This design was run with modified .lib files in place of the original ASAP7 PDK's. Gate delays, capacitances and power were changed (see the excerpt below), so these are not the results of the original ASAP7. The PDK's .lef, .gds and wire RC files are unchanged.

<file path="config.mk">
export PLATFORM = asap7
export DESIGN_NAME = rgb_fifo_fill
export DESIGN_NICKNAME = d
export VERILOG_FILES = /design/src/rtl/rgb_pkg.sv /design/src/rtl/rgb_pix_shift.sv /design/src/rtl/rgb_fifo_fill.sv
export SDC_FILE = /design/constraint.sdc
export NUM_CORES = 1
export LEC_CHECK = 0
export BUFFER_PORTS_ARGS = -buffer_cell BUFx2_ASAP7_75t_R
export CORE_AREA = 3 3 13 14.2
export CORNER = TC
export DETAILED_ROUTE_END_ITERATION = 16
export DIE_AREA = 0 0 16 17.2
export PLACE_DENSITY = 0.65
export SKIP_CTS_REPAIR_TIMING = 1
export SLEW_MARGIN = 25
export SYNTH_ARGS = -nofsm -noshare
export SYNTH_HDL_FRONTEND = slang
export SYNTH_SLANG_ARGS = --single-unit
export TC_NLDM_LIB_FILES = /design/modified/asap7sc7p5t_AO_RVT_TT_nldm_211120.lib /design/modified/asap7sc7p5t_INVBUF_RVT_TT_nldm_220122.lib /design/modified/asap7sc7p5t_OA_RVT_TT_nldm_211120.lib /design/modified/asap7sc7p5t_SIMPLE_RVT_TT_nldm_211120.lib /design/modified/asap7sc7p5t_SEQ_RVT_TT_nldm_220123.lib
</file>
<file path="constraint.sdc">
# times in ps, capacitances in fF
create_clock -name clk -period 610 [get_ports clk]
set_input_delay 91.5 -clock clk [delete_from_list [all_inputs] [get_ports clk]]
set_output_delay 91.5 -clock clk [all_outputs]
set_load 1 [all_outputs]
</file>
<file path="src/rtl/rgb_pkg.sv">
// Shared word-format constants and types for the RGB pixel FIFO path.
// Producers and consumers of FIFO words both build and decode them from here.
package rgb_pkg;

    localparam int WORD_W   = 32;
    localparam int PIX_BITS = 24;

    localparam int bnum_valid        = 31;
    localparam int bnum_stream_reset = 30;

    localparam int g_first = 23;
    localparam int g_last  = 16;
    localparam int r_first = 15;
    localparam int r_last  = 8;
    localparam int b_first = 7;
    localparam int b_last  = 0;

    localparam logic [WORD_W-1:0] PIXEL_HDR  = WORD_W'(1) << bnum_valid;
    localparam logic [WORD_W-1:0] RESET_WORD = (WORD_W'(1) << bnum_valid)
                                             | (WORD_W'(1) << bnum_stream_reset);

    typedef enum logic {
        SYNC,
        RUN
    } fill_state_t;

    function automatic logic [WORD_W-1:0] pixel_word(input logic [PIX_BITS-1:0] grb);
        return PIXEL_HDR | {{(WORD_W-PIX_BITS){1'b0}}, grb};
    endfunction

endpackage

</file>
<file path="src/rtl/rgb_pix_shift.sv">
// Serial-to-parallel GRB pixel accumulator with bit counter.
// word presents the pixel as it stands once the current sbit is included.
module rgb_pix_shift
    import rgb_pkg::*;
(
    input  logic                clk,
    input  logic                rst,
    input  logic                shift_en,
    input  logic                clear,
    input  logic                sbit,
    output logic [PIX_BITS-1:0] word,
    output logic                last_bit,
    output logic                pending
);

    localparam int CNT_W = $clog2(PIX_BITS);

    // Only 23 bits ever need storing: the 24th arrives in the cycle the word is taken.
    logic [PIX_BITS-2:0] shift_reg;
    logic [CNT_W-1:0]    bit_cnt;

    assign word     = {shift_reg, sbit};
    assign last_bit = (bit_cnt == CNT_W'(PIX_BITS - 1));
    assign pending  = (bit_cnt != '0);

    // NOTE: sequential state uses non-blocking assignments so every register
    // samples the pre-edge values regardless of statement order.
    always_ff @(posedge clk or negedge rst) begin
        if (!rst) begin
            shift_reg <= '0;
            bit_cnt   <= '0;
        end else if (clear) begin
            shift_reg <= '0;
            bit_cnt   <= '0;
        end else if (shift_en) begin
            shift_reg <= word[PIX_BITS-2:0];
            bit_cnt   <= bit_cnt + CNT_W'(1);
        end
    end

endmodule

</file>
<file path="src/rtl/rgb_fifo_fill.sv">
// Write-side controller for the RGBW pixel FIFO: packs decoded bits into GRB
// words, inserts stream-reset markers and drops words while the FIFO is full.
module rgb_fifo_fill
    import rgb_pkg::*;
#(
    parameter int PIXELS_MAX = 1023,
    parameter int PCNT_W     = $clog2(PIXELS_MAX + 1)
) (
    input  logic              clk,
    input  logic              rst,
    input  logic              in_strobe,
    input  logic              in_stream_reset,
    input  logic              in_sbit_value,
    input  logic              in_wr_fifo_full,
    output logic              out_wr_fifo_en,
    output logic [WORD_W-1:0] out_wr_fifo_data,
    output logic              out_overflow,
    output logic              out_short_pixel,
    output logic [PCNT_W-1:0] out_frame_pixels
);

    fill_state_t       state;
    logic              strobe_d;
    logic              last_was_reset;
    logic [PCNT_W-1:0] pix_cnt;

    logic                evt;
    logic                bit_evt;
    logic                rst_evt;
    logic                running;
    logic                shift_en;
    logic                shift_clear;
    logic [PIX_BITS-1:0] grb;
    logic                last_bit;
    logic                pending;

    logic              want_write;
    logic              wr_is_reset;
    logic [WORD_W-1:0] wr_word;

    // Only the first cycle of a strobe counts, however long it is held.
    assign evt     = in_strobe & ~strobe_d;
    assign bit_evt = evt & ~in_stream_reset;
    assign rst_evt = evt &  in_stream_reset;
    assign running = (state == RUN);

    assign shift_en    = bit_evt & running & ~last_bit;
    assign shift_clear = running & (rst_evt | (bit_evt & last_bit));

    rgb_pix_shift u_pix_shift (
        .clk      (clk),
        .rst      (rst),
        .shift_en (shift_en),
        .clear    (shift_clear),
        .sbit     (in_sbit_value),
        .word     (grb),
        .last_bit (last_bit),
        .pending  (pending)
    );

    // NOTE: every output of this block gets a default first, so no path can
    // leave one unassigned and infer a latch.
    always_comb begin
        want_write  = 1'b0;
        wr_is_reset = 1'b0;
        wr_word     = pixel_word(grb);
        if (rst_evt && (!running || !last_was_reset)) begin
            want_write  = 1'b1;
            wr_is_reset = 1'b1;
            wr_word     = RESET_WORD;
        end else if (bit_evt && running && last_bit) begin
            want_write = 1'b1;
        end
    end

    always_ff @(posedge clk or negedge rst) begin
        if (!rst) begin
            state            <= SYNC;
            strobe_d         <= 1'b0;
            last_was_reset   <= 1'b0;
            pix_cnt          <= '0;
            out_wr_fifo_en   <= 1'b0;
            out_wr_fifo_data <= '0;
            out_overflow     <= 1'b0;
            out_short_pixel  <= 1'b0;
            out_frame_pixels <= '0;
        end else begin
            strobe_d       <= in_strobe;
            out_wr_fifo_en <= 1'b0;

            // A dropped word leaves last_was_reset alone: it tracks words actually written.
            if (want_write) begin
                if (in_wr_fifo_full) begin
                    out_overflow <= 1'b1;
                end else begin
                    out_wr_fifo_en   <= 1'b1;
                    out_wr_fifo_data <= wr_word;
                    last_was_reset   <= wr_is_reset;
                    if (!wr_is_reset && pix_cnt != PCNT_W'(PIXELS_MAX))
                        pix_cnt <= pix_cnt + PCNT_W'(1);
                end
            end

            if (rst_evt) begin
                state <= RUN;
                if (running) begin
                    if (pending)
                        out_short_pixel <= 1'b1;
                    out_frame_pixels <= pix_cnt;
                    pix_cnt          <= '0;
                end
            end
        end
    end

endmodule

</file>
<file path="asap7_excerpts/config.mk">
# Excerpt of asap7/config.mk
# A value set with ?= is a default, which the design's own settings replace.
export DONT_USE_CELLS          = *x1p*_ASAP7* *xp*_ASAP7*
export DONT_USE_CELLS          += SDF* ICG*
export IO_PLACER_H             ?= M4
export IO_PLACER_V             ?= M5
export PLACE_DENSITY ?= 0.60
export MIN_ROUTING_LAYER       ?= M2
export MIN_CLK_ROUTING_LAYER   ?= M4
export MAX_ROUTING_LAYER       ?= M7
</file>
<file path="asap7_excerpts/tech.lef">
# Excerpt of asap7/lef/asap7_tech_1x_201209.lef
LAYER M1
  TYPE ROUTING ;
  DIRECTION VERTICAL ;
  PITCH 0.036 ;
  WIDTH 0.018 ;
END M1
LAYER M2
  TYPE ROUTING ;
  DIRECTION HORIZONTAL ;
  WIDTH 0.018 ;
  PITCH 0.045 0.036 ;
END M2
LAYER M3
  TYPE ROUTING ;
  DIRECTION VERTICAL ;
  PITCH 0.036 ;
  WIDTH 0.018 ;
END M3
LAYER M4
  TYPE ROUTING ;
  DIRECTION HORIZONTAL ;
  PITCH 0.048 ;
  WIDTH 0.024 ;
END M4
LAYER M5
  TYPE ROUTING ;
  DIRECTION VERTICAL ;
  PITCH 0.048 ;
  WIDTH 0.024 ;
END M5
LAYER M6
  TYPE ROUTING ;
  DIRECTION HORIZONTAL ;
  PITCH 0.064 ;
  WIDTH 0.032 ;
END M6
LAYER M7
  TYPE ROUTING ;
  DIRECTION VERTICAL ;
  PITCH 0.064 ;
  WIDTH 0.032 ;
  TYPE ROUTING ;
  DIRECTION VERTICAL ;
END M7
# Excerpt of asap7/lef/asap7sc7p5t_28_R_1x_220121a.lef
SITE asap7sc7p5t
  CLASS CORE ;
  SIZE 0.054 BY 0.270 ;
END asap7sc7p5t
</file>
<file path="asap7_excerpts/setRC.tcl">
# Excerpt of asap7/setRC.tcl
# Resistance in kohm and capacitance in fF, per um of wire. Final timing uses extracted values instead.
set_layer_rc -layer M2 -resistance 4.62311E-02 -capacitance 1.84542E-01
set_layer_rc -layer M3 -resistance 3.63251E-02 -capacitance 1.53955E-01
set_layer_rc -layer M4 -resistance 2.03083E-02 -capacitance 1.89434E-01
set_layer_rc -layer M5 -resistance 1.93005E-02 -capacitance 1.71593E-01
set_layer_rc -layer M6 -resistance 1.18619E-02 -capacitance 1.76146E-01
set_layer_rc -layer M7 -resistance 1.25311E-02 -capacitance 1.47030E-01
set_wire_rc -signal -resistance 3.23151E-02 -capacitance 1.73323E-01
set_wire_rc -clock -resistance 5.13971E-02 -capacitance 1.44549E-01
</file>
<file path="asap7_excerpts/modified/cells.lib">
/* modified .lib (not the original values) */
/* Excerpt of the modified library that the flow read. Cells: for some kinds of gate, the type with
   the most instances after synthesis of the first run. Some cells of the worst setup path after
   synthesis of the first run are included. Some of that path's arcs have their delay table, with
   only the index points near the path's slews and loads. The other tables are samples, cut to their
   first index points. All files have the units and conditions of the first. Everything else is left
   out. */
/* /design/modified/asap7sc7p5t_AO_RVT_TT_nldm_211120.lib (modified) */
library (asap7sc7p5t_AO_RVT_TT_nldm_211120) {
  delay_model : table_lookup;
  capacitive_load_unit (1,ff);
  leakage_power_unit : "1pW";
  time_unit : "1ps";
  voltage_unit : "1V";
  nom_voltage : 0.7;
  lu_table_template (delay_template_7x7_x1) {
    variable_1 : input_net_transition;
    variable_2 : total_output_net_capacitance;
  }
  cell (AO21x1_ASAP7_75t_R) {
    area : 0.08748;
    leakage_power () {
      value : 228.106;
    }
    pin (Y) {
      direction : output;
      function : "(A1 * A2) + (B)";
      timing () {
        related_pin : "A1";
        timing_sense : positive_unate;
        timing_type : combinational;
        cell_rise (delay_template_7x7_x1) {
          index_1 ("5, 10, 20");
          index_2 ("0.72, 1.44");
          values ( \
            "27.0939, 32.4117", \
            "28.8942, 34.2094", \
            "32.2011, 37.522" \
          );
        }
      }
    }
    pin (A1) {
      direction : input;
      capacitance : 0.483742;
      rise_capacitance : 0.483742;
      fall_capacitance : 0.476307;
    }
    pin (A2) {
      direction : input;
      capacitance : 0.495917;
      rise_capacitance : 0.495917;
      fall_capacitance : 0.495561;
    }
    pin (B) {
      direction : input;
      capacitance : 0.496541;
      rise_capacitance : 0.491124;
      fall_capacitance : 0.496541;
    }
  }
}
/* /design/modified/asap7sc7p5t_INVBUF_RVT_TT_nldm_220122.lib (modified) */
library (asap7sc7p5t_INVBUF_RVT_TT_nldm_211120) {
  lu_table_template (delay_template_7x7_x1) {
    variable_1 : input_net_transition;
    variable_2 : total_output_net_capacitance;
  }
  power_lut_template (power_template_7x7_x1) {
    variable_1 : input_transition_time;
    variable_2 : total_output_net_capacitance;
  }
  cell (BUFx2_ASAP7_75t_R) {
    area : 0.0729;
    leakage_power () {
      value : 244.203;
    }
    pin (Y) {
      direction : output;
      function : "A";
    }
    pin (A) {
      direction : input;
      capacitance : 0.411395;
      rise_capacitance : 0.411395;
      fall_capacitance : 0.411357;
    }
  }
  cell (BUFx3_ASAP7_75t_R) {
    area : 0.08748;
    pin (Y) {
      direction : output;
      function : "A";
      timing () {
        related_pin : "A";
        timing_sense : positive_unate;
        timing_type : combinational;
        cell_fall (delay_template_7x7_x1) {
          index_1 ("10, 20, 40");
          index_2 ("1.44, 2.88, 5.76, 11.52, 23.04");
          values ( \
            "29.516, 33.1119, 39.161, 49.9039, 70.3467", \
            "35.4562, 39.0206, 45.0362, 55.5065, 75.9305", \
            "45.448, 49.1977, 55.4128, 66.1956, 86.4271" \
          );
        }
      }
    }
    pin (A) {
      direction : input;
      capacitance : 0.484784;
      rise_capacitance : 0.484784;
      fall_capacitance : 0.484766;
    }
  }
  cell (INVx1_ASAP7_75t_R) {
    area : 0.04374;
    leakage_power () {
      value : 108.968;
    }
    pin (Y) {
      direction : output;
      function : "!A";
      timing () {
        related_pin : "A";
        timing_sense : negative_unate;
        timing_type : combinational;
        cell_rise (delay_template_7x7_x1) {
          index_1 ("5, 10, 20");
          index_2 ("0.72, 1.44, 2.88");
          values ( \
            "7.11436, 10.1365, 16.0428", \
            "8.96034, 11.9644, 17.8323", \
            "11.941, 15.7267, 21.7995" \
          );
        }
      }
      internal_power () {
        related_pin : "A";
        rise_power (power_template_7x7_x1) {
          index_1 ("5, 10");
          index_2 ("0.72, 1.44, 2.88");
          values ( \
            "0.136165, 0.139728, 0.142135", \
            "0.130185, 0.133547, 0.134576" \
          );
        }
      }
    }
    pin (A) {
      direction : input;
      capacitance : 0.545537;
      rise_capacitance : 0.545537;
      fall_capacitance : 0.545289;
    }
  }
}
/* /design/modified/asap7sc7p5t_OA_RVT_TT_nldm_211120.lib (modified) */
library (asap7sc7p5t_OA_RVT_TT_nldm_211120) {
  lu_table_template (delay_template_7x7_x1) {
    variable_1 : input_net_transition;
    variable_2 : total_output_net_capacitance;
  }
  power_lut_template (power_template_7x7_x1) {
    variable_1 : input_transition_time;
    variable_2 : total_output_net_capacitance;
  }
  cell (OA211x2_ASAP7_75t_R) {
    area : 0.11664;
    pin (Y) {
      direction : output;
      function : "(A1 * B * C) + (A2 * B * C)";
      timing () {
        related_pin : "A2";
        timing_sense : positive_unate;
        timing_type : combinational;
        cell_fall (delay_template_7x7_x1) {
          index_1 ("10, 20, 40, 80");
          index_2 ("1.44, 2.88");
          values ( \
            "43.7397, 49.0046", \
            "47.6054, 52.8644", \
            "56.4638, 61.6577", \
            "70.8812, 76.3412" \
          );
        }
      }
    }
    pin (A1) {
      direction : input;
      capacitance : 0.419759;
      rise_capacitance : 0.415486;
      fall_capacitance : 0.419759;
    }
    pin (A2) {
      direction : input;
      capacitance : 0.444541;
      rise_capacitance : 0.44432;
      fall_capacitance : 0.444541;
    }
    pin (B) {
      direction : input;
      capacitance : 0.338678;
      rise_capacitance : 0.338678;
      fall_capacitance : 0.333292;
    }
    pin (C) {
      direction : input;
      capacitance : 0.34783;
      rise_capacitance : 0.34783;
      fall_capacitance : 0.340436;
    }
  }
  cell (OAI22x1_ASAP7_75t_R) {
    area : 0.1458;
    leakage_power () {
      value : 408.19;
    }
    pin (Y) {
      direction : output;
      function : "(!A1 * !A2) + (!B1 * !B2)";
      internal_power () {
        related_pin : "B2";
        when : "(!A1 * A2 * !B1)";
        rise_power (power_template_7x7_x1) {
          index_1 ("5, 10, 20");
          index_2 ("0.72, 1.44, 2.88");
          values ( \
            "0.455627, 0.456622, 0.45847", \
            "0.448415, 0.448588, 0.453559", \
            "0.442338, 0.44474, 0.447833" \
          );
        }
      }
    }
    pin (A1) {
      direction : input;
      capacitance : 0.920432;
      rise_capacitance : 0.906629;
      fall_capacitance : 0.920432;
    }
    pin (A2) {
      direction : input;
      capacitance : 1.03905;
      rise_capacitance : 1.03905;
      fall_capacitance : 1.03741;
    }
    pin (B1) {
      direction : input;
      capacitance : 0.841723;
      rise_capacitance : 0.840279;
      fall_capacitance : 0.841723;
    }
    pin (B2) {
      direction : input;
      capacitance : 0.964739;
      rise_capacitance : 0.964739;
      fall_capacitance : 0.951418;
    }
  }
}
/* /design/modified/asap7sc7p5t_SIMPLE_RVT_TT_nldm_211120.lib (modified) */
library (asap7sc7p5t_SIMPLE_RVT_TT_nldm_211120) {
  lu_table_template (delay_template_7x7_x1) {
    variable_1 : input_net_transition;
    variable_2 : total_output_net_capacitance;
  }
  cell (AND3x1_ASAP7_75t_R) {
    area : 0.08748;
    leakage_power () {
      value : 155.17;
    }
    pin (Y) {
      direction : output;
      function : "(A * B * C)";
      timing () {
        related_pin : "A";
        timing_sense : positive_unate;
        timing_type : combinational;
        cell_rise (delay_template_7x7_x1) {
          index_1 ("5, 10");
          index_2 ("0.72, 1.44");
          values ( \
            "34.6071, 40.5832", \
            "36.6544, 42.7053" \
          );
        }
      }
    }
    pin (A) {
      direction : input;
      capacitance : 0.57796;
      rise_capacitance : 0.57732;
      fall_capacitance : 0.57796;
    }
    pin (B) {
      direction : input;
      capacitance : 0.541955;
      rise_capacitance : 0.541955;
      fall_capacitance : 0.530279;
    }
    pin (C) {
      direction : input;
      capacitance : 0.541244;
      rise_capacitance : 0.541244;
      fall_capacitance : 0.528491;
    }
  }
  cell (NAND2x1_ASAP7_75t_R) {
    area : 0.08748;
    leakage_power () {
      value : 219.878;
    }
    pin (Y) {
      direction : output;
      function : "(!A) + (!B)";
      timing () {
        related_pin : "A";
        timing_sense : negative_unate;
        timing_type : combinational;
        cell_rise (delay_template_7x7_x1) {
          index_1 ("5, 10");
          index_2 ("0.72, 1.44, 2.88");
          values ( \
            "14.5279, 18.6778, 26.7719", \
            "16.9295, 21.2156, 29.2827" \
          );
        }
      }
    }
    pin (A) {
      direction : input;
      capacitance : 0.762441;
      rise_capacitance : 0.762441;
      fall_capacitance : 0.734558;
    }
    pin (B) {
      direction : input;
      capacitance : 0.762555;
      rise_capacitance : 0.761409;
      fall_capacitance : 0.762555;
    }
  }
  cell (NOR2x1_ASAP7_75t_R) {
    area : 0.08748;
    leakage_power () {
      value : 135.404;
    }
    pin (Y) {
      direction : output;
      function : "(!A * !B)";
      timing () {
        related_pin : "A";
        timing_sense : negative_unate;
        timing_type : combinational;
        cell_rise (delay_template_7x7_x1) {
          index_1 ("5, 10, 20");
          index_2 ("0.72, 1.44, 2.88");
          values ( \
            "13.0096, 16.9424, 24.69", \
            "15.1173, 19.0811, 26.869", \
            "18.4636, 22.8743, 30.704" \
          );
        }
      }
    }
    pin (A) {
      direction : input;
      capacitance : 0.901224;
      rise_capacitance : 0.867369;
      fall_capacitance : 0.901224;
    }
    pin (B) {
      direction : input;
      capacitance : 0.915462;
      rise_capacitance : 0.915462;
      fall_capacitance : 0.913239;
    }
  }
  cell (OR3x1_ASAP7_75t_R) {
    area : 0.08748;
    leakage_power () {
      value : 187.694;
    }
    pin (Y) {
      direction : output;
      function : "(A) + (B) + (C)";
    }
    pin (A) {
      direction : input;
      capacitance : 0.485037;
      rise_capacitance : 0.485037;
      fall_capacitance : 0.483318;
    }
    pin (B) {
      direction : input;
      capacitance : 0.453511;
      rise_capacitance : 0.444229;
      fall_capacitance : 0.453511;
    }
    pin (C) {
      direction : input;
      capacitance : 0.453745;
      rise_capacitance : 0.443598;
      fall_capacitance : 0.453745;
    }
  }
  cell (OR4x1_ASAP7_75t_R) {
    area : 0.10206;
    pin (Y) {
      direction : output;
      function : "(A) + (B) + (C) + (D)";
      timing () {
        related_pin : "D";
        timing_sense : positive_unate;
        timing_type : combinational;
        cell_fall (delay_template_7x7_x1) {
          index_1 ("10, 20");
          index_2 ("1.44, 2.88");
          values ( \
            "67.2059, 77.8285", \
            "70.2412, 80.8627" \
          );
        }
      }
    }
    pin (A) {
      direction : input;
      capacitance : 0.488864;
      rise_capacitance : 0.488864;
      fall_capacitance : 0.485848;
    }
    pin (B) {
      direction : input;
      capacitance : 0.452521;
      rise_capacitance : 0.443681;
      fall_capacitance : 0.452521;
    }
    pin (C) {
      direction : input;
      capacitance : 0.449177;
      rise_capacitance : 0.440364;
      fall_capacitance : 0.449177;
    }
    pin (D) {
      direction : input;
      capacitance : 0.46513;
      rise_capacitance : 0.454929;
      fall_capacitance : 0.46513;
    }
  }
  cell (TIEHIx1_ASAP7_75t_R) {
    area : 0.04374;
    leakage_power () {
      value : 1.99041;
    }
    pin (H) {
      direction : output;
      function : "1";
    }
  }
  cell (XNOR2x2_ASAP7_75t_R) {
    area : 0.16038;
    leakage_power () {
      value : 581.881;
    }
    pin (Y) {
      direction : output;
      function : "(A * B) + (!A * !B)";
      timing () {
        related_pin : "A";
        timing_sense : positive_unate;
        timing_type : combinational;
        when : "B";
        cell_rise (delay_template_7x7_x1) {
          index_1 ("5, 10");
          index_2 ("1.44, 2.88, 5.76");
          values ( \
            "31.9521, 37.3444, 46.6048", \
            "33.6367, 39.0284, 48.2907" \
          );
        }
      }
    }
    pin (A) {
      direction : input;
      capacitance : 0.933749;
      rise_capacitance : 0.929657;
      fall_capacitance : 0.933749;
    }
    pin (B) {
      direction : input;
      capacitance : 0.902734;
      rise_capacitance : 0.902734;
      fall_capacitance : 0.802339;
    }
  }
}
/* /design/modified/asap7sc7p5t_SEQ_RVT_TT_nldm_220123.lib (modified) */
library (asap7sc7p5t_SEQ_RVT_TT_nldm_220123) {
  lu_table_template (delay_template_7x7) {
    variable_1 : input_net_transition;
    variable_2 : total_output_net_capacitance;
  }
  power_lut_template (passive_power_template_7x1) {
    variable_1 : input_transition_time;
  }
  cell (DFFASRHQNx1_ASAP7_75t_R) {
    area : 0.37908;
    leakage_power () {
      value : 533.827;
    }
    pin (QN) {
      direction : output;
      function : "IQN";
      timing () {
        related_pin : "CLK";
        timing_sense : non_unate;
        timing_type : rising_edge;
        cell_fall (delay_template_7x7) {
          index_1 ("5, 10");
          index_2 ("2.88, 5.76");
          values ( \
            "82.0036, 98.3873", \
            "84.1134, 100.497" \
          );
        }
      }
    }
    pin (CLK) {
      direction : input;
      capacitance : 0.337916;
      rise_capacitance : 0.337916;
      fall_capacitance : 0.3366;
      internal_power () {
        when : "(!D * !RESETN * !SETN * !QN)";
        rise_power (passive_power_template_7x1) {
          index_1 ("5, 10");
          values ( \
            "0.250993, 0.248262" \
          );
        }
      }
    }
    pin (D) {
      direction : input;
      capacitance : 0.410026;
      rise_capacitance : 0.410026;
      fall_capacitance : 0.407891;
    }
    pin (RESETN) {
      direction : input;
      capacitance : 0.540047;
      rise_capacitance : 0.540047;
      fall_capacitance : 0.538247;
    }
    pin (SETN) {
      direction : input;
      capacitance : 0.787999;
      rise_capacitance : 0.786385;
      fall_capacitance : 0.787999;
    }
    ff (IQN,IQNN) {
      clear : "!SETN";
      clocked_on : "CLK";
      next_state : "!D";
      preset : "!RESETN";
    }
  }
}
</file>
(results with the modified .lib)
Word-level counts from Yosys, hierarchy flattened
Index checks and enable logic that the tools add are counted.

Register bits: 86. Input port bits: 6. Word-level logic and storage cells: 56.

$add $sub $neg: 2. Eq/ne operators: 2. Muxes and demuxes: 15. Bitwise operators: 12. Reductions and logical operators: 14.

Operators by type and width (number): $mux W10 (5); $mux W23 (2); $mux W31 (1); $add A10 B1 Y10 const B (1); $mux W5 (2); $ne A10 B10 Y1 const B (1); $and A1 B1 Y1 (7); $reduce_and A2 Y1 (3); $add A5 B1 Y5 const B (1); $eq A5 B5 Y1 const B (1); $mux W1 (5); $reduce_bool A5 Y1 (1); $logic_and A1 B1 Y1 (4); $not A1 Y1 (4); $logic_not A1 Y1 (3); $reduce_and A3 Y1 (1); $reduce_bool A2 Y1 (1); $logic_or A1 B1 Y1 (1); $or A1 B1 Y1 (1).

Longest topological paths before layout
Gate-level depths: netlist of the first run.

Word-level depth: 12. Depth in mapped cells: 7. Depth with buffers taken out: 5.

Cells and area by module
From an unflattened synthesis of the first run, not the netlist that was laid out.

Cell total of the unflattened synthesis: 383. Area, all modules: 56.118 µm².

Modules (own cells, without submodules): rgb_fifo_fill (times used 1, cells an instance 232, area an instance 34.730 µm², seq. area each 19.333 µm²); rgb_pix_shift (times used 1, cells an instance 151, area an instance 21.389 µm², seq. area each 10.614 µm²).

Worst setup path after synthesis of the first run
OpenSTA, ideal clock, no wires.

Path kind: reg2reg. Start point: reg u_pix_shift.bit_cnt[0]. End point: reg pix_cnt[8]. Setup time: 10.6 ps. Arrival time: 456.8 ps. Data required time: 599.4 ps. Setup slack: 142.6 ps. Cell stages (with the launch flop): 8. Path buffers: 2. Clock period less this slack: 467.4 ps. Cells stage by stage: DFFASRHQNx1 > OR3x1 > OR4x1 > OR3x1 > BUFx3 > OR3x1 > OA211x2 > BUFx3.

Cells in the longest elaborated chain, start to end: 7.

RTL lines: start: declaration (RTL line rgb_pix_shift.sv:20) `logic [CNT_W-1:0] bit_cnt;`; start signal: assignment (RTL line rgb_pix_shift.sv:37) `bit_cnt <= bit_cnt + CNT_W'(1);`; $eq A5 B5 Y1 * (RTL line rgb_pix_shift.sv:23) `assign last_bit = (bit_cnt == CNT_W'(PIX_BITS - 1));`; $logic_and A1 B1 Y1 * (RTL line rgb_fifo_fill.sv:71) `end else if (bit_evt && running && last_bit) begin`; $mux W1 * (RTL line rgb_fifo_fill.sv:71); $mux W1 * (RTL line rgb_fifo_fill.sv:67) `if (rst_evt && (!running || !last_was_reset)) begin`; $mux W10 * (RTL line rgb_fifo_fill.sv:92) `if (want_write) begin`; $mux W10 (RTL line rgb_fifo_fill.sv:106) `if (running) begin`; $mux W10 * (RTL line rgb_fifo_fill.sv:104) `if (rst_evt) begin`; end signal: assignment (RTL line rgb_fifo_fill.sv:100) `pix_cnt <= pix_cnt + PCNT_W'(1);`; end: declaration (RTL line rgb_fifo_fill.sv:25) `logic [PCNT_W-1:0] pix_cnt;`.

Every way passes the cells marked *; elsewhere a longest branch is shown, timed or not. A chain may end at the register's enable or synchronous reset.

Final worst setup path of the first run
Start point: reg u_pix_shift.bit_cnt[0]. End point: reg pix_cnt[7].

The elaborated chain is that of the path after synthesis.

The excerpt's cells in the synthesized netlist of the first run
Cells by type: DFFASRHQNx1 (number 79, area of all instances 29.947 µm²); INVx1 (number 53, area of all instances 2.318 µm²); OAI22x1 (number 48, area of all instances 6.998 µm²); BUFx2 (number 26, area of all instances 1.895 µm²); NAND2x1 (number 13, area of all instances 1.137 µm²); OR3x1 (number 10, area of all instances 0.875 µm²); AO21x1 (number 8, area of all instances 0.700 µm²); AND3x1 (number 6, area of all instances 0.525 µm²); NOR2x1 (number 5, area of all instances 0.437 µm²); OR4x1 (number 4, area of all instances 0.408 µm²); OA211x2 (number 3, area of all instances 0.350 µm²); BUFx3 (number 3, area of all instances 0.262 µm²); XNOR2x2 (number 1, area of all instances 0.160 µm²); TIEHIx1 (number 1, area of all instances 0.044 µm²); other types (13) (number 46, area of all instances 5.074 µm²); total (number 306, area of all instances 51.132 µm²).

Slew, load and delay along the worst setup path after synthesis of the first run
OpenSTA, ideal clock, no wires.

Path kind: reg2reg. Launch clock arrival: 0.0 ps.

Arc by arc: DFFASRHQNx1 (pins CLK -> QN, edges rise -> fall, input transition 0.0 ps, load 3.22 fF, cell delay 81.8 ps); OR3x1 (pins A -> Y, edges fall -> fall, input transition 49.2 ps, load 0.47 fF, cell delay 57.5 ps); OR4x1 (pins D -> Y, edges fall -> fall, input transition 18.1 ps, load 2.76 fF, cell delay 79.4 ps); OR3x1 (pins A -> Y, edges fall -> fall, input transition 45.3 ps, load 0.48 fF, cell delay 56.4 ps); BUFx3 (pins A -> Y, edges fall -> fall, input transition 18.2 ps, load 6.74 fF, cell delay 45.7 ps); OR3x1 (pins C -> Y, edges fall -> fall, input transition 31.7 ps, load 1.28 fF, cell delay 58.2 ps); OA211x2 (pins A2 -> Y, edges fall -> fall, input transition 26.6 ps, load 0.48 fF, cell delay 47.1 ps); BUFx3 (pins A -> Y, edges fall -> fall, input transition 16.4 ps, load 0.41 fF, cell delay 30.7 ps).

Arrival time: 456.8 ps. Data required time: 599.4 ps. Setup slack: 142.6 ps.

(results with the modified .lib)
==> run metrics, run 1 <==
final wirelength=928 um; # diodes=0; class of the most critical setup path=reg2reg; # DRC=0; Synth cell types=27; minimum clock period after layout=490 ps; WL M2=343 um; CP max-delay cell=OR4x1; Post-DP HPWL=a little under 700 um; Adder-Cell Fraction of Synth Area=0%; vias after detailed routing=3142; H-tree depth=3; grt ovf=0; Tot Pwr=between 300 and 400 uW; IO Count=51; Worst slew margin=40.4%; Compound-Gate Fraction of Synth Area=21.3%; vias in the first global route=roughly 3000; first-pass GRT wire length=about 1500 um; Max stage delay on crit path=98 ps; dominant synthesized flop cell=DFFASRHQNx1; Initial DRC Count=75; nets=429; Largest register FFs=26; setup violators final=0; most numerous cell in the Yosys netlist=DFFASRHQNx1; max-slew violation count=0; peak supply drop=0.00181 V; largest net degree at the start of global routing=54; CTS Buf Count=9; Simple-Gate Fraction of Synth Area=10.9%; crit end category=flop; Worst setup SP type=flop; CTS max path bufs=2; Via-to-Cell Ratio=6.19; synth warn=1; run status=complete, no violations; Synth Cell Area=a little over 50 um^2; Final Non-Filler Cells=508; footprint of the multi-input gates=approximately 17 um^2; GP Congestion=0.507; Die H=17.2 um; Initial Util=a little under half; Lkg Pwr=69.2 nW; WP buf/inv=0; P per Cell Area=5300 mW/mm^2; Synth Instances=306; M4 wire length=66 um; first drt pass iteration count=4; Clk Latency, worst-skew pair=100 ps; FF+latch count, synth=79; M3 routed WL=a little under 500 um; sequential element share of the synthesized area=58.6%; top-area cell type share of the netlist area=a little under 60%; setup TNS=0 ps; clock sinks=79; placed insts=491; Final period util=80.3%; RSZ-0062 raised after global routing=false; top cells by count, synth=DFFASRHQNx1, INVx1, OAI22x1; CTS clock-pin slew for the worst setup and hold paths=34 ps; synth top area cells=DFFASRHQNx1, OAI22x1, INVx1; synthesis-to-finish area growth=18.4%; Clock Tree Root=BUFx4; Post-Syn Area per Cell=0.167 um^2; CP Data Required Time=682 ps; share of cells above drive strength 1=22.4%; core area=approximately 110 um^2; CTS tree=done; type of the worst min-delay path=in2reg; Arrival @ worst endpoint=562 ps; WL/cell=1.83 um; Fmax=between 2000 and 2500 MHz; most frequent cell on the critical path=OR4x1; post-route antenna net violation count=0; Clock Skew=roughly 6.4 ps; Reg area=29.9 um^2; post-synth top area cell=DFFASRHQNx1; Fin. Hold Viols=0; XOR/XNOR Fraction of Synth Area=0.314%; ordered list of cells on the worst path=OR3x1 -> OR4x1 -> OR4x1 -> OR5x1 -> AOI211x1; MaxCap Viol Count=0; die width=16 um; ys async rst share=100%; FP Rows=40; # port buffers=44; Worst-Margin Slew=around 190 ps; crit-path max FO=7; fill count=573; GRT Resource Usage Total=between 4 and 5%; delay-heaviest family, CP=simple AND/OR/NAND/NOR gates; die area=275 um^2; largest family of logic cells by synthesized area=compound AO/OA/AOI/OAI gates
worst register-to-register path, delay by kind of cell (launching register included):
kind,cells,stage delay [ps]
flops,1,97
compound gates,1,27
simple gates,4,337
layout make-up:
type	instances	share of cell area, %
clock buffers	13	2.50
well taps	80	3.85
inverters	53	3.83
multi-input cells	143	27.5
clock inverters	3	0.313
repair buffers	52	6.45
flip-flops and latches	79	49.5
tie cells	85	6.14
cell usage in the layout, fill, tap and decap left out:
| cell | n |
|---|---|
| NAND2x1 | 13 |
| OAI22x1 | 48 |
| AND4x1 | 5 |
| AND2x2 | 2 |
| AOI21x1 | 2 |
| TIELOx1 | 6 |
| AOI211x1 | 2 |
| BUFx3 | 8 |
| OA21x2 | 14 |
| INVx2 | 2 |
| INVx1 | 53 |
| NOR2x1 | 5 |
| BUFx8 | 3 |
| OR5x1 | 2 |
| OAI21x1 | 5 |
| AND5x1 | 3 |
| XNOR2x2 | 1 |
| TIEHIx1 | 79 |
| INVx3 | 1 |
| DFFASRHQNx1 | 79 |
| AO31x2 | 1 |
| AND3x1 | 6 |
| OR2x2 | 7 |
| BUFx2 | 45 |
| AO21x1 | 8 |
| NAND3x1 | 1 |
| BUFx4 | 9 |
| NOR3x1 | 1 |
| OR4x1 | 4 |
| OR3x1 | 10 |
| OA211x2 | 3 |
stage by stage:
stage | utilization [%] | hold slack (ps) | setup WS [ps] | area [um^2]
3_5_place_dp | 54.8 | 70.6 | 132 | 58.8
2_1_floorplan | - | 65.7 | 143 | 54.8
4_1_cts | 56.4 | -1.36 | 123 | 60.5
3_3_place_gp | 54.8 | 68.4 | 136 | 58.8
5_1_grt | 56.4 | 11.3 | 107 | 60.6
6_report | 56.4 | 17.9 | 120 | 60.6
per-layer routing:
metal	track usage [%]	up-vias	share of wire (%)
M3	8.67	142	53
M2	8.44	1785	37
M4	1.53	41	7.1
M7	0	-	0
M6	0	0	0
M1	-	1174	-
M5	1.36	0	3.2
worst paths after layout:
path | startpoint | endpoint | slack (ps) | depth (start not counted)
worst min-delay path | in_sbit_value | out_wr_fifo_data[0] | 18 | 3
min in group asynchronous | rst | out_wr_fifo_data[9] | 20 | 1
worst min register to register | u_pix_shift.shift_reg[22] | out_wr_fifo_data[23] | 68 | 1
worst max register to register | u_pix_shift.bit_cnt[0] | pix_cnt[7] | 120 | 5
worst max-delay path | u_pix_shift.bit_cnt[0] | pix_cnt[7] | 120 | 5
max in group asynchronous | rst | u_pix_shift.shift_reg[17] | 425 | 2
kinds of logic after synthesis:
kind of cell | Yosys count
other cells | 2
compound gates | 83
flops | 79
xor+xnor | 1
buf+inv | 82
simple gates | 59
where the power goes:
| group | total [mW] | internal (mW) | switching (mW) |
|---|---|---|---|
| Sequential | 0.157 | 0.138 | 0.0194 |
| Combinational | 0.0746 | 0.0407 | 0.0339 |
| Clock | 0.0889 | 0.0485 | 0.0405 |
Power figures use the tool's default switching activity.
==> run 2: changes to the inputs <==
Clock period 610 ps to 470 ps, I/O delays scaled along.
(results with the modified .lib)
==> run metrics, run 2 (synthesized netlist as in run 1, its figures left out) <==
run status=complete, no violations; MaxCap Viol Count=0; flop-to-flop setup slack=23 ps; Hold Path Origin=in_strobe; Int Pwr=316 uW; CTS Buf Count=9; Fmax=2240 MHz; CTS max path bufs=2; setup TNS=0 ps; # DRC=0; clock sinks=79; reg2reg end=out_wr_fifo_data[21]; Final period util=95.1%; switching part of the total=27.9%; Worst setup SP type=flop; IO Count=51; Clock Skew=4.83 ps; hold depth=2; largest net degree at the start of global routing=58; Initial Util=between 40% and 50%; # port buffers=44; # diodes=0; pre-CTS WS=33.1 ps; final wirelength=942 um; RSZ-0062 raised after global routing=false; max-slew violation count=0; Clock Tree Root=BUFx4; post-route antenna net violation count=0; Initial DRC Count=86; nets=about 440; first-pass GRT wire length=1560 um; crit end category=flop; grt ovf=0; CP max-delay cell=DFFASRHQNx1; H-tree depth=3; final hold slack=10.4 ps; core area=between 100 and 150 um^2; vias in the first global route=slightly above 3000; NetSw=around 120 uW; Area after DPL=59.3 um^2; most frequent cell on the critical path=OR3x1; CP Data Required Time=546 ps; class of the most critical setup path=reg2reg; Comb power frac=22.6%; Worst Hold End=strobe_d; WL/cell=roughly 1.8 um; Die H=17.2 um; Worst-Margin Slew=148 ps; Arrival @ worst endpoint=523 ps; vias after detailed routing=3150; Lkg Pwr=74.6 nW; die area=approximately 280 um^2; synthesis-to-finish area growth=21.6%; GRT Resource Usage Total=between 4 and 5%; P per Cell Area=7040 mW/mm^2; first drt pass iteration count=2; share of cells above drive strength 1=23.9%; CTS tree=done; Reg2Reg Depth=5; placed insts=495; post-layout util=57.9%; commonest cells after routing, fill and taps aside=DFFASRHQNx1, TIEHIx1, INVx1; Via-to-Cell Ratio=6.10; minimum clock period after layout=~450 ps; Final Non-Filler Cells=516; Largest register FFs=26; ordered list of cells on the worst path=OR3x1 -> OR4x1 -> OR3x1 -> BUFx6f -> OAI22x1; GP Congestion=0.520; type of the worst min-delay path=in2reg; Max stage delay on crit path=96 ps; Post-DP HPWL=705 um; peak supply drop=between 0.002 and 0.003 V; FP Rows=40; CTS clock-pin slew for the worst setup and hold paths=32 ps; Clk Latency, worst-skew pair=101 ps; design area=around 62 um^2; setup violators final=0; die width=approximately 16 um; worst r2r src=u_pix_shift.bit_cnt[0]; Tot Pwr=438 uW; Fin. Hold Viols=0; crit-path max FO=23; Worst slew margin=53.7%; slack of the critical path=22.9 ps; Clock Power Share=a little under a third; register share of total power=46.7%
run 2: cell types whose count changed in the layout (fill, tap and decap cells not counted):
cell,delta
INVx2,-2
BUFx3,+1
BUFx16f,+2
BUFx6f,+3
BUFx8,+1
BUFx12f,+1
BUFx2,+2
run 2: how the worst max path moves through the flow:
stage / from / end / slack, ps / cells after the start
floorplan: u_pix_shift.bit_cnt[0] / pix_cnt[8] / 3 / 7
global placement: u_pix_shift.bit_cnt[0] / pix_cnt[5] / 38 / 6
detailed placement: u_pix_shift.bit_cnt[0] / out_wr_fifo_data[23] / 33 / 5
CTS: u_pix_shift.bit_cnt[0] / out_wr_fifo_data[23] / 23 / 5
global route: u_pix_shift.bit_cnt[0] / out_wr_fifo_data[21] / 6 / 5
finish: u_pix_shift.bit_cnt[0] / out_wr_fifo_data[21] / 23 / 5
run 2: area by class of cell:
| type | count | area, um^2 |
|---|---|---|
| clock buffers | 14 | 1.94 |
| clock inverters | 1 | 0.0729 |
| fillers | 582 | 45.1 |
| inverters | 53 | 2.32 |
| multi-input cells | 143 | 16.6 |
| flip-flops and latches | 79 | 29.9 |
| well taps | 80 | 2.33 |
| tie cells | 85 | 3.72 |
| repair buffers | 61 | 5.23 |
run 2: power by group through the flow:
stage | Clock, mW | Combinational [mW] | Sequential [mW]
after floorplan | 0 | 0.0647 | 0.205
after global placement | 0 | 0.0990 | 0.209
after detailed placement | 0 | 0.0998 | 0.210
after CTS | 0.136 | 0.100 | 0.205
after global routing | 0.143 | 0.108 | 0.207
final | 0.134 | 0.0991 | 0.204
run 2: critical path: cells and delay by family, from the launching register on:
family	cells	cell delay (ps)
and+or+nand+nor	3	218
DFF	1	96
buffers and inverters	1	73
AOI/OAI and AO/OA	1	29
run 2: layer usage:
layer / track usage (%) / wire, um
M5: 1.66 / 38
M4: 1.26 / 58
M7: 0 / 0
M2: 8.94 / 354
M6: 0 / 0
M3: 8.88 / 490
==> run 3: changes to the inputs <==
Settings changed: CORE_AREA 3 3 13 14.2 to 3 3 12.1 13.2, DIE_AREA 0 0 16 17.2 to 0 0 15.1 16.2, PLACE_DENSITY 0.65 to 0.77.
(results with the modified .lib)
==> run metrics, run 3 (synthesized netlist as in run 1, its figures left out) <==
run status=complete, no violations; WP buf/inv=1; WL/cell=1.84 um; type of the worst min-delay path=in2async; Initial Util=between 50% and 60%; Worst-Margin Slew=201 ps; Final period util=98.1%; delay-heaviest family, CP=simple AND/OR/NAND/NOR gates; first drt pass iteration count=4; H-tree depth=3; final wirelength=937 um; post-layout util=69.4%; largest net degree at the start of global routing=52; Clock Tree Root=BUFx2; RSZ-0062 raised after global routing=false; die area=245 um^2; placed insts=between 400 and 500; Final Non-Filler Cells=508; # DRC=0; Die H=16.2 um; core area=roughly 88 um^2; # port buffers=between 40 and 50; worst r2r src=u_pix_shift.bit_cnt[1]; crit end category=flop; Post-DP HPWL=707 um; vias in the first global route=2983; Clk Latency, worst-skew pair=102 ps; P per Cell Area=6840 mW/mm^2; # diodes=0; CP max-delay cell=DFFASRHQNx1; commonest cells after routing, fill and taps aside=DFFASRHQNx1, TIEHIx1, BUFx2; minimum clock period after layout=461 ps; synthesis-to-finish area growth=19.6%; reg2reg end=pix_cnt[5]; Arrival @ worst endpoint=561 ps; flop-to-flop setup slack=approximately 9 ps; vias after detailed routing=~3200; Reg area=29.9 um^2; Via-to-Cell Ratio=between 6 and 7; crit-path max FO=6; first-pass GRT wire length=1490 um; Initial DRC Count=100; peak supply drop=around 0.0017 V; ordered list of cells on the worst path=OR3x1 -> OR4x1 -> OR4x1 -> BUFx3 -> OR3x1 -> AO21x1; die width=15.1 um; Fin. Hold Viols=0; GP Congestion=0.534; Tot Pwr=418 uW; FP Rows=36; MaxCap Viol Count=0; register share of total power=about half; NetSw=128 uW; max-slew violation count=0; Lkg Pwr=a little over 70 nW; GRT Resource Usage Total=4.71%; CTS clock-pin slew for the worst setup and hold paths=56 ps; Fmax=2170 MHz; Largest register FFs=26; clock sinks=79; Int Pwr=about 290 uW; fill count=494; class of the most critical setup path=reg2reg; footprint of the multi-input gates=16.6 um^2; share of cells above drive strength 1=23.9%; nets=437; CTS Buf Count=9; Comb power frac=23.8%; Reg2Reg Depth=6; Max stage delay on crit path=99 ps; final hold slack=approximately 11 ps; Worst slew margin=37.3%; grt ovf=0; IO Count=51; switching part of the total=30.6%; Clock Skew=10.9 ps; Clock Power Share=27.6%; post-route antenna net violation count=0; CTS max path bufs=2; CTS tree=done; CP Data Required Time=569 ps; Worst setup SP type=flop; setup TNS=0 ps; setup violators final=0
run 3: changes by cell type in the layout (fill, tap and decap cells not counted), sizes merged:
cell,previous run,this run
BUF,75,72
INV,54,57
run 3: worst max-delay path by stage:
stage	from	to	slack, ps	depth (start not counted)
2_1_floorplan	u_pix_shift.bit_cnt[0]	pix_cnt[8]	3	7
3_3_place_gp	u_pix_shift.bit_cnt[0]	pix_cnt[5]	22	6
3_5_place_dp	u_pix_shift.bit_cnt[0]	pix_cnt[5]	20	6
4_1_cts	u_pix_shift.bit_cnt[0]	out_wr_fifo_data[17]	9	5
5_1_grt	u_pix_shift.bit_cnt[2]	pix_cnt[5]	0.8	6
6_report	u_pix_shift.bit_cnt[1]	pix_cnt[5]	9	6
run 3: area by class of cell:
type	instances	area share (%)
Clock buffer	12	2.24
Timing Repair Buffer	60	7.79
Sequential cell	79	49.0
Tie cell	85	6.08
Inverter	53	3.79
Tap cell	72	3.43
Multi-Input combinational cell	143	27.2
Clock inverter	4	0.548
run 3: through the flow:
stage                     setup WS, ps  instance area (um^2)
final                             8.76                  61.2
after global routing             0.836                  61.2
after CTS                         9.44                  60.8
after detailed placement          19.6                  59.1
after global placement            22.4                  59.1
after floorplan                   2.62                  54.8
run 3: worst reg2reg max path: stages, from the launching register on:
cell         delay [ps]
DFFASRHQNx1          99
OR3x1                60
OR4x1                84
OR4x1                76
BUFx3                46
OR3x1                55
AO21x1               42
run 3: power groups by stage:
stage                     Sequential (mW)  Combinational [mW]  Clock (mW)
after floorplan                     0.205              0.0647           0
after global placement              0.209              0.0988           0
after detailed placement            0.209               0.100           0
after CTS                           0.204               0.101       0.116
after global routing                0.206               0.108       0.123
final                               0.203              0.0998       0.115
run 3: routing by layer:
metal,global-route usage [%],wire length (um),vias up
M3,9.91,493,183
M6,0,0,0
M1,-,-,1190
M5,1.29,29,0
M4,1.67,84,34
M7,0,0,-
M2,9.93,330,1802
